[src/rtl/pipe_hazard_ctrl.sv]
// -----------------------------------------------------------------------------
// pipe_hazard_ctrl
//
// Central stall/flush controller for the 5-stage RV32I pipeline. Looks at the
// instructions sitting in ID and EX, the EX-stage redirect and the MEM-stage
// data-memory handshake, and decides every cycle whether the pipe advances,
// freezes, inserts a bubble or squashes the younger stages.
//
// Ports
//   i_clk          clock
//   i_rst_n        asynchronous active-low reset
//   i_instr_id     instruction currently in ID
//   i_instr_ex     instruction currently in EX
//   i_rd_wren_ex   EX instruction writes rd
//   i_wb_sel_ex    EX instruction writeback select
//   i_pc_sel_ex    EX redirect (taken branch / jump)
//   i_mem_req_mem  MEM-stage instruction accesses data memory
//   i_mem_ack      data memory completes the access this cycle
//   o_enable_if    PC and IF/ID register enable
//   o_enable_id    ID/EX register enable
//   o_enable_ex    EX/MEM register enable
//   o_enable_mem   MEM/WB register enable
//   o_flush_if_n   IF/ID bubble insert, active-low
//   o_flush_id_n   ID/EX bubble insert (NOP), active-low
//   o_mem_err      one-cycle pulse when a memory access is abandoned
//   o_stall_cnt    saturating count of stall cycles
//   o_flush_cnt    saturating count of acted-on redirects
//
// Enables and flushes are combinational so they act in the cycle the hazard
// is seen; o_mem_err and both counters are registered.
// -----------------------------------------------------------------------------
module pipe_hazard_ctrl #(
  parameter logic [1:0] WB_LOAD     = 2'b01,
  parameter int         MEM_TIMEOUT = 16,
  parameter int         CNT_W       = 16
) (
  input  logic             i_clk,
  input  logic             i_rst_n,
  input  logic [31:0]      i_instr_id,
  input  logic [31:0]      i_instr_ex,
  input  logic             i_rd_wren_ex,
  input  logic [1:0]       i_wb_sel_ex,
  input  logic             i_pc_sel_ex,
  input  logic             i_mem_req_mem,
  input  logic             i_mem_ack,
  output logic             o_enable_if,
  output logic             o_enable_id,
  output logic             o_enable_ex,
  output logic             o_enable_mem,
  output logic             o_flush_if_n,
  output logic             o_flush_id_n,
  output logic             o_mem_err,
  output logic [CNT_W-1:0] o_stall_cnt,
  output logic [CNT_W-1:0] o_flush_cnt
);

  // RV32I opcodes that matter for register-use decode
  localparam logic [6:0] OPC_LUI    = 7'b0110111;
  localparam logic [6:0] OPC_AUIPC  = 7'b0010111;
  localparam logic [6:0] OPC_JAL    = 7'b1101111;
  localparam logic [6:0] OPC_OP     = 7'b0110011;
  localparam logic [6:0] OPC_STORE  = 7'b0100011;
  localparam logic [6:0] OPC_BRANCH = 7'b1100011;

  // Last stalled cycle of a wait; the following cycle releases the pipe.
  localparam logic [7:0] WAIT_LAST = 8'(MEM_TIMEOUT - 1);

  typedef enum logic {
    ST_RUN,
    ST_MEM_WAIT
  } state_e;

  state_e           state_q, state_d;
  logic [7:0]       wait_cnt_q, wait_cnt_d;
  logic             mem_err_q, mem_err_d;
  logic [CNT_W-1:0] stall_cnt_q, stall_cnt_d;
  logic [CNT_W-1:0] flush_cnt_q, flush_cnt_d;

  // ---------------------------------------------------------------------------
  // Saturating increment: holds at all-ones instead of wrapping.
  // ---------------------------------------------------------------------------
  function automatic logic [CNT_W-1:0] sat_inc(input logic [CNT_W-1:0] v);
    if (&v) begin
      return v;
    end
    return v + CNT_W'(1);
  endfunction

  // ---------------------------------------------------------------------------
  // Register-use decode of the ID instruction and destination of EX
  // ---------------------------------------------------------------------------
  logic [6:0] opc_id;
  logic [4:0] rs1_id;
  logic [4:0] rs2_id;
  logic [4:0] rd_ex;
  logic       rs1_used;
  logic       rs2_used;
  logic       load_use;

  assign opc_id = i_instr_id[6:0];
  assign rs1_id = i_instr_id[19:15];
  assign rs2_id = i_instr_id[24:20];
  assign rd_ex  = i_instr_ex[11:7];

  // Fields outside the register specifiers play no part in hazard detection.
  logic unused_instr_bits;
  assign unused_instr_bits = ^{i_instr_id[31:25], i_instr_id[14:7],
                               i_instr_ex[31:12], i_instr_ex[6:0]};

  assign rs1_used = (opc_id != OPC_LUI) && (opc_id != OPC_AUIPC) &&
                    (opc_id != OPC_JAL);
  assign rs2_used = (opc_id == OPC_OP) || (opc_id == OPC_STORE) ||
                    (opc_id == OPC_BRANCH);

  // A load result is not available until after MEM, so a consumer in ID must
  // wait one cycle. x0 is never a real dependency.
  assign load_use = i_rd_wren_ex && (i_wb_sel_ex == WB_LOAD) &&
                    (rd_ex != 5'd0) &&
                    ((rs1_used && (rs1_id == rd_ex)) ||
                     (rs2_used && (rs2_id == rd_ex)));

  // ---------------------------------------------------------------------------
  // Memory stall. In the cycle right after a timeout (mem_err_q high) the
  // stuck access is dropped, so the handshake is ignored for that one cycle
  // and the pipe is allowed to move.
  // ---------------------------------------------------------------------------
  logic mem_stall;
  logic redirect;
  logic lu_stall;

  assign mem_stall = i_mem_req_mem && !i_mem_ack && !mem_err_q;
  // A redirect seen while frozen is simply re-evaluated once the pipe moves,
  // because EX holds the same branch until then.
  assign redirect  = i_pc_sel_ex && !mem_stall;
  // The squash from a redirect removes the dependent instruction anyway.
  assign lu_stall  = load_use && !mem_stall && !i_pc_sel_ex;

  // ---------------------------------------------------------------------------
  // Next-state logic for the wait FSM and the registered outputs
  // ---------------------------------------------------------------------------
  always_comb begin
    state_d     = state_q;
    wait_cnt_d  = wait_cnt_q;
    mem_err_d   = 1'b0;
    stall_cnt_d = stall_cnt_q;
    flush_cnt_d = flush_cnt_q;

    unique case (state_q)
      ST_RUN: begin
        if (mem_stall) begin
          state_d    = ST_MEM_WAIT;
          wait_cnt_d = 8'd1;
        end
      end
      ST_MEM_WAIT: begin
        if (!mem_stall) begin
          // ack, or the request went away: either way the access is over
          state_d    = ST_RUN;
          wait_cnt_d = 8'd0;
        end else if (wait_cnt_q == WAIT_LAST) begin
          // give up; the release cycle carries the error pulse
          state_d    = ST_RUN;
          wait_cnt_d = 8'd0;
          mem_err_d  = 1'b1;
        end else begin
          wait_cnt_d = wait_cnt_q + 8'd1;
        end
      end
      default: begin
        state_d    = ST_RUN;
        wait_cnt_d = 8'd0;
      end
    endcase

    if (mem_stall || lu_stall) begin
      stall_cnt_d = sat_inc(stall_cnt_q);
    end
    if (redirect) begin
      flush_cnt_d = sat_inc(flush_cnt_q);
    end
  end

  always_ff @(posedge i_clk or negedge i_rst_n) begin
    if (!i_rst_n) begin
      state_q     <= ST_RUN;
      wait_cnt_q  <= 8'd0;
      mem_err_q   <= 1'b0;
      stall_cnt_q <= '0;
      flush_cnt_q <= '0;
    end else begin
      state_q     <= state_d;
      wait_cnt_q  <= wait_cnt_d;
      mem_err_q   <= mem_err_d;
      stall_cnt_q <= stall_cnt_d;
      flush_cnt_q <= flush_cnt_d;
    end
  end

  // ---------------------------------------------------------------------------
  // Stage enables and bubble inserts, priority: reset > mem_stall > redirect >
  // load-use > normal.
  // ---------------------------------------------------------------------------
  always_comb begin
    o_enable_if  = 1'b1;
    o_enable_id  = 1'b1;
    o_enable_ex  = 1'b1;
    o_enable_mem = 1'b1;
    o_flush_if_n = 1'b1;
    o_flush_id_n = 1'b1;

    if (!i_rst_n) begin
      o_enable_if  = 1'b0;
      o_enable_id  = 1'b0;
      o_enable_ex  = 1'b0;
      o_enable_mem = 1'b0;
      o_flush_if_n = 1'b0;
      o_flush_id_n = 1'b0;
    end else if (mem_stall) begin
      // whole pipe frozen, nothing squashed
      o_enable_if  = 1'b0;
      o_enable_id  = 1'b0;
      o_enable_ex  = 1'b0;
      o_enable_mem = 1'b0;
    end else if (redirect) begin
      // wrong-path instructions in IF and ID become bubbles
      o_flush_if_n = 1'b0;
      o_flush_id_n = 1'b0;
    end else if (lu_stall) begin
      // hold PC and IF/ID, send a bubble into EX while the load moves on
      o_enable_if  = 1'b0;
      o_flush_id_n = 1'b0;
    end
  end

  assign o_mem_err   = mem_err_q;
  assign o_stall_cnt = stall_cnt_q;
  assign o_flush_cnt = flush_cnt_q;

endmodule

[config.mk]
export PLATFORM = asap7
export DESIGN_NAME = pipe_hazard_ctrl
export DESIGN_NICKNAME = d
export VERILOG_FILES = /design/src/rtl/pipe_hazard_ctrl.sv
export SDC_FILE = /design/constraint.sdc
export NUM_CORES = 1
export LEC_CHECK = 0
export BUFFER_PORTS_ARGS = -buffer_cell BUFx2_ASAP7_75t_R
export CAP_MARGIN = 40
export CORE_ASPECT_RATIO = 1.5
export CORE_MARGIN = 1
export CORE_UTILIZATION = 40
export CORNER = BC
export CTS_CLUSTER_DIAMETER = 50
export DETAILED_ROUTE_END_ITERATION = 7
export PLACE_DENSITY = 0.67
export SLEW_MARGIN = 20
export SYNTH_ARGS = -nofsm -noshare
export SYNTH_HDL_FRONTEND = slang
export SYNTH_SLANG_ARGS = --single-unit
[constraint.sdc]
# times in ps, capacitances in fF
create_clock -name i_clk -period 300 [get_ports i_clk]
set_clock_uncertainty 5 [all_clocks]
set_input_delay 15 -clock i_clk [delete_from_list [all_inputs] [get_ports i_clk]]
set_output_delay 15 -clock i_clk [all_outputs]
set_load 1 [all_outputs]
==> results of run 1 <==
## state kept, by name, summed over array words and instances, names as in the netlist
signal	cells
state_q	1
wait_cnt_q	8
o_flush_cnt	16
o_stall_cnt	16
o_mem_err	1
## per-layer routing
layer / part of all wire [%] / wire (um) / vias to the layer above / track usage (%)
M3: 54 / 376 / 135 / 14.16
M7: 0 / 0 / - / 0
M6: 0 / 0 / 0 / 0
M4: 9.0 / 63 / 36 / 2.863
M2: 32 / 226 / 1433 / 11.60
M5: 4.6 / 32 / 0 / 2.853
M1: - / - / 1062 / -
## metrics by stage
stage,utilization [%],setup slack (ps)
2_1_floorplan,-,58.44
3_3_place_gp,50.88,48.13
3_5_place_dp,50.88,47.44
4_1_cts,51.94,13.98
5_1_grt,51.94,2.135
6_report,51.94,13.15
## cells by family (layout without fill, tap and decap cells)
kind of cell	count (synthesis)	in the layout	share of synthesized area, %
simple gates	83	83	21.25
buf+inv	63	135	8.176
xor+xnor	33	33	14.35
flops	42	42	42.11
compound gates	49	49	14.00
other cells	1	42	0.1157
## synthesized netlist by cell type, types with 7 or more instances
master	n
INVx1_ASAP7_75t_R	54
DFFASRHQNx1_ASAP7_75t_R	42
XNOR2x2_ASAP7_75t_R	24
AND3x1_ASAP7_75t_R	18
OA211x2_ASAP7_75t_R	13
AO21x1_ASAP7_75t_R	12
NOR2x1_ASAP7_75t_R	12
AND2x2_ASAP7_75t_R	11
OAI21x1_ASAP7_75t_R	11
OR3x1_ASAP7_75t_R	11
XNOR2x1_ASAP7_75t_R	9
OR4x1_ASAP7_75t_R	7
## cell type report
class,count,area [um2],share of cell area (%)
well taps,86,2.508,5.274
multi-input cells,165,18.75,39.44
tie cells,42,1.837,3.864
repair buffers,73,5.351,11.25
flip-flops and latches,42,15.92,33.49
clock inverters,1,0.07290,0.1533
inverters,55,2.420,5.090
clock buffers,6,0.6853,1.441
## where the power goes
group,leakage [nW],switching (mW),internal [mW]
Clock,0.582,0.0682,0.0568
Combinational,20.6,0.121,0.182
Sequential,4.94,0.0898,0.280
## worst reg2reg max path, delay by kind of cell (launching register included)
family | cells | stage delay (ps)
and+or+nand+nor | 3 | 129
AOI/OAI and AO/OA | 1 | 21
DFF | 1 | 57
buffers and inverters | 1 | 9
xor gates and xnor gates | 1 | 21
## worst paths after layout
path / cells past startpoint / slack (ps) / endpoint / startpoint
worst max-delay path: 7 / 13 / o_enable_if / o_mem_err$_DFF_PN0_
worst min-delay path: 4 / 4 / o_flush_cnt[6]$_DFFE_PN0P_ / i_pc_sel_ex
worst max register to register: 6 / 44 / o_stall_cnt[12]$_DFFE_PN0P_ / o_stall_cnt[1]$_DFFE_PN0P_
worst min register to register: 1 / 36 / o_flush_cnt[15]$_DFFE_PN0P_ / o_flush_cnt[15]$_DFFE_PN0P_
max in group asynchronous: 4 / 258 / wait_cnt_q[4]$_DFFE_PN0P_ / i_rst_n
min in group asynchronous: 4 / 9 / o_flush_cnt[0]$_DFFE_PN0P_ / i_rst_n
## layout by cell type (no fill, tap or decap), drive strengths merged
cell       netlist  routed
OR2              3       3
BUF              8      79
INV             55      56
AO21            12      12
OAI21           11      11
TIEHI            1      42
NOR2            13      13
AND3            18      18
AND5             1       1
NAND2            3       3
NAND3            2       2
AO32             1       1
AOI21            5       5
AO22             1       1
OR5              5       5
DFFASRHQN       42      42
OA211           13      13
AND4             6       6
OA21             6       6
AND2            11      11
OR3             12      12
OR4              9       9
XNOR2           33      33
==> metrics.csv, run 1 <==
metric;value;unit
outcome;complete, no violations;
postCtsSetupBuffers;0;
fin_setup_tns;0;ps
h-tree-depth;2;
synth_area_leader_cell;DFFASRHQNx1_ASAP7_75t_R;
worstMarginPinSlew;97.98;ps
synth_top_cell_area_share;42.11;%
worstSetupPathType;reg -> out;
holdBufCountCts;3;
clock_sinks;42;
final-instance-count-excl-fill;470;
placement.cell_area;46.57;um2
vias;2666;
dominantRegCellSynth;DFFASRHQNx1_ASAP7_75t_R;
cts_tree;built;
final.fill_count;502;
vias_per_cell;5.672;
critical_path.max_fanout;17;
cp_num_buf_inv;2;
clock_tree.buffer_depth;2;
critical_path.max_stage_delay;55;ps
hold_path_class;in -> reg;
die_w;9.937;um
syn-instance-count;271;
crit_chain;INVx2 -> OR3x1 -> AND3x1 -> AO32x1 -> NOR2x1 -> AND2x2 -> BUFx2;
die_h;13.91;um
final_period_minus_worst_setup_slack;286.8;ps
cp_top_family;simple AND/OR/NAND/NOR gates;
crit_arrival;267;ps
synth.cell_area;37.81;um2
whs;4.222;ps
placeableCoreArea;91.53;um2
area_growth;25.76;%
synth-seq-area-share;42.11;%
cp.required;280;ps
cp-start-kind;flip-flop;
syn_avg_cell_area;0.1395;um2
leakagePower;26.10;nW
totalPowerFinal;797.2;uW
finalInstanceArea;47.55;um2
final_antenna_violating_net_count;0;
report.final.slew_viol_count;0;
detailedRoute.firstPassIterationCount;4;
clock_tree.root_cell;BUFx4_ASAP7_75t_R;
die_area;138.2;um2
finalHoldViolations;0;
io_pins;111;
synth-seq-cells;42;
clk_pin_slew_worst_paths;19;ps
n_antenna_cell;0;
initial_utilization;41.30;%
fp-row-count;43;
fraction_of_final_layout_cells_sized_beyond_drive_strength_1;37.50;%
grt_pass1_wl;1163;um
numPortBuffers;68;
clock.fmax;3.486;GHz
timing.critical_path.slowest_stage_cell;AO32x1_ASAP7_75t_R;
numCtsBuffers;5;
post_route_wl;698;um
insertion_delay;43;ps
wire_per_inst;1.485;um
dp_hpwl;560.9;um
via_count_of_the_first_global_routing_pass;2678;
unrepaired_setup_endpoints_after_global_routing;false;
drc;0;
end_kind;output pin;
synth_cell_types;33;
drt-initial-drc-count;41;
power.density_cell_area;16770;nW/um2
worst_slew_margin_rel;69.38;%
synth.top_cells.by_area;DFFASRHQNx1_ASAP7_75t_R (42%), XNOR2x2_ASAP7_75t_R (10%), INVx1_ASAP7_75t_R (6.2%), AND3x1_ASAP7_75t_R (4.2%), XNOR2x1_ASAP7_75t_R (4.2%);
gp_congestion;0.5356;
ir_drop;4124;uV
grt_start_max_net_pins;25;
period_share;95.62;%
ys_async_sr_fraction;100.0;%
setup_violations;0;
grt.total_usage;6.466;%
maxCapViolCount;0;
cts_resized;0;
place_inst;460;
finish.net_count;456;
yosysWarningCount;1;
grt-ovfl-total;0;
(Power assumes the default switching activity.)
==> run 2: changes to the inputs <==
--- a/config.mk
+++ b/config.mk
@@ -8,7 +8,7 @@
 export BUFFER_PORTS_ARGS = -buffer_cell BUFx2_ASAP7_75t_R
 export CAP_MARGIN = 40
 export CORE_ASPECT_RATIO = 1.5
-export CORE_MARGIN = 1
+export CORE_MARGIN = 2.5
 export CORE_UTILIZATION = 40
 export CORNER = BC
 export CTS_CLUSTER_DIAMETER = 50
==> metrics.csv, run 2 (same netlist as run 1, synthesis figures left out) <==
metric;value;unit
critical_path.max_fanout;17;
clock_tree.buffer_depth;2;
worstMarginPinSlew;70.13;ps
gp_congestion;0.5220;
die_w;12.94;um
clk_pin_slew_worst_paths;18;ps
worst_slew_margin_rel;78.08;%
r2r_slack;44;ps
final_antenna_violating_net_count;0;
cp.depth;7;
insertion_delay;43;ps
top_library_cells_by_usage_in_the_layout_fill_and_taps_aside;BUFx2_ASAP7_75t_R (72), INVx1_ASAP7_75t_R (54), DFFASRHQNx1_ASAP7_75t_R (42), TIEHIx1_ASAP7_75t_R (42), XNOR2x2_ASAP7_75t_R (24);
final.fill_count;495;
power.density_cell_area;16770;nW/um2
grt.total_usage;4.647;%
finalHoldViolations;0;
numPortBuffers;68;
crit_chain;INVx2 -> OR3x1 -> AND3x1 -> AO32x2 -> NOR2x1 -> AND2x2 -> BUFx2;
leakagePower;26.01;nW
cp-start-kind;flip-flop;
hold_path_class;in -> async;
grt_start_max_net_pins;24;
timing.critical_path.slowest_stage_cell;DFFASRHQNx1_ASAP7_75t_R;
cp_top_family;simple AND/OR/NAND/NOR gates;
clock.fmax;3.733;GHz
cp.required;280;ps
postCtsSetupBuffers;0;
vias_per_cell;5.666;
area_growth;25.53;%
end_kind;output pin;
placeableCoreArea;91.53;um2
numCtsBuffers;5;
n_antenna_cell;0;
period_share;89.29;%
cp_num_buf_inv;2;
fraction_of_final_layout_cells_sized_beyond_drive_strength_1;37.76;%
io_pins;111;
most_common_library_cell_in_the_layout_ignoring_fill_and_taps;BUFx2_ASAP7_75t_R;
detailedRoute.firstPassIterationCount;3;
via_count_of_the_first_global_routing_pass;2668;
maxCapViolCount;0;
cts_tree;built;
vias;2663;
fin_setup_tns;0;ps
final_period_minus_worst_setup_slack;267.9;ps
dp_hpwl;667.3;um
fp-row-count;43;
clock_sinks;42;
finish.net_count;455;
grt_pass1_wl;1304;um
final_core_utilization;51.85;%
ir_drop;4676;uV
crit_arrival;248;ps
report.final.slew_viol_count;0;
h-tree-depth;2;
clock_tree.root_cell;BUFx4_ASAP7_75t_R;
die_area;218.7;um2
unrepaired_setup_endpoints_after_global_routing;false;
grt-ovfl-total;0;
drt-initial-drc-count;83;
critical_path.max_stage_delay;47;ps
post_route_wl;816;um
die_h;16.91;um
wire_per_inst;1.736;um
initial_utilization;41.30;%
drc;0;
setup_violations;0;
worstSetupPathType;reg -> out;
reg2regPathDepth;6;
outcome;complete, no violations;
## run 2: metal layers
metal  vias up  track usage (%)  wire, um  share of wire, %
M2        1455            8.072       259                32
M1        1059                -         -                 -
M6           0                0         0                 0
M5           0            1.592        31               3.8
M3         117            9.902       417                51
M7           -                0         0                 0
M4          32            3.080       106                13
## run 2: worst paths after layout
check | end | startpoint
worst max-delay path | o_enable_if | o_mem_err$_DFF_PN0_
worst min-delay path | o_mem_err$_DFF_PN0_ | i_rst_n
worst max register to register | o_stall_cnt[8]$_DFFE_PN0P_ | o_stall_cnt[1]$_DFFE_PN0P_
worst min register to register | o_flush_cnt[15]$_DFFE_PN0P_ | o_flush_cnt[15]$_DFFE_PN0P_
max in group asynchronous | o_flush_cnt[3]$_DFFE_PN0P_ | i_rst_n
min in group i_clk | o_flush_cnt[6]$_DFFE_PN0P_ | i_pc_sel_ex
## run 2: what timing repair did
action / 4_1_cts / 5_1_grt
gates resized for setup: 0 / 1
endpoints found under the hold margin: 20 / 0
setup endpoints to repair: 0 / 1
hold buffers: 2 / 0
## run 2: worst register-to-register path: cells and delay by family, from the launching register on
family                    cells  stage delay [ps]
AOI/OAI and AO/OA             1               37
DFF                           1               58
and+or+nand+nor               4              123
xor gates and xnor gates      1               22
## run 2: stage by stage
stage / instances / power (mW) / worst slack (ps) / hold WS, ps / instance area, um2
final: 470 / 0.7960 / 32.13 / 2.498 / 47.46
after global routing: 470 / 0.8314 / 17.73 / 2.283 / 47.46
after global placement: 460 / 0.6839 / 46.65 / 21.49 / 46.57
after detailed placement: 460 / 0.6885 / 46.48 / 22.00 / 46.57
after CTS: 470 / 0.8063 / 12.77 / 3.894 / 47.44
after floorplan: 312 / 0.5748 / 58.44 / -6.904 / 39.60
## run 2: where the power goes
group,switching [mW],internal [mW],total [mW]
logic,0.124,0.182,0.306
registers,0.0897,0.280,0.370
clock network,0.0702,0.0503,0.121
total,0.284,0.512,0.796
## run 2: cell type report
type	count	area [um2]	area share (%)
multi-input combinational	165	18.76	39.54
sequential	42	15.92	33.55
timing repair buffer	72	5.278	11.12
tap	86	2.508	5.284
inverter	55	2.420	5.100
tie	42	1.837	3.871
clock buffer	7	0.6561	1.382
clock inverter	1	0.07290	0.1536
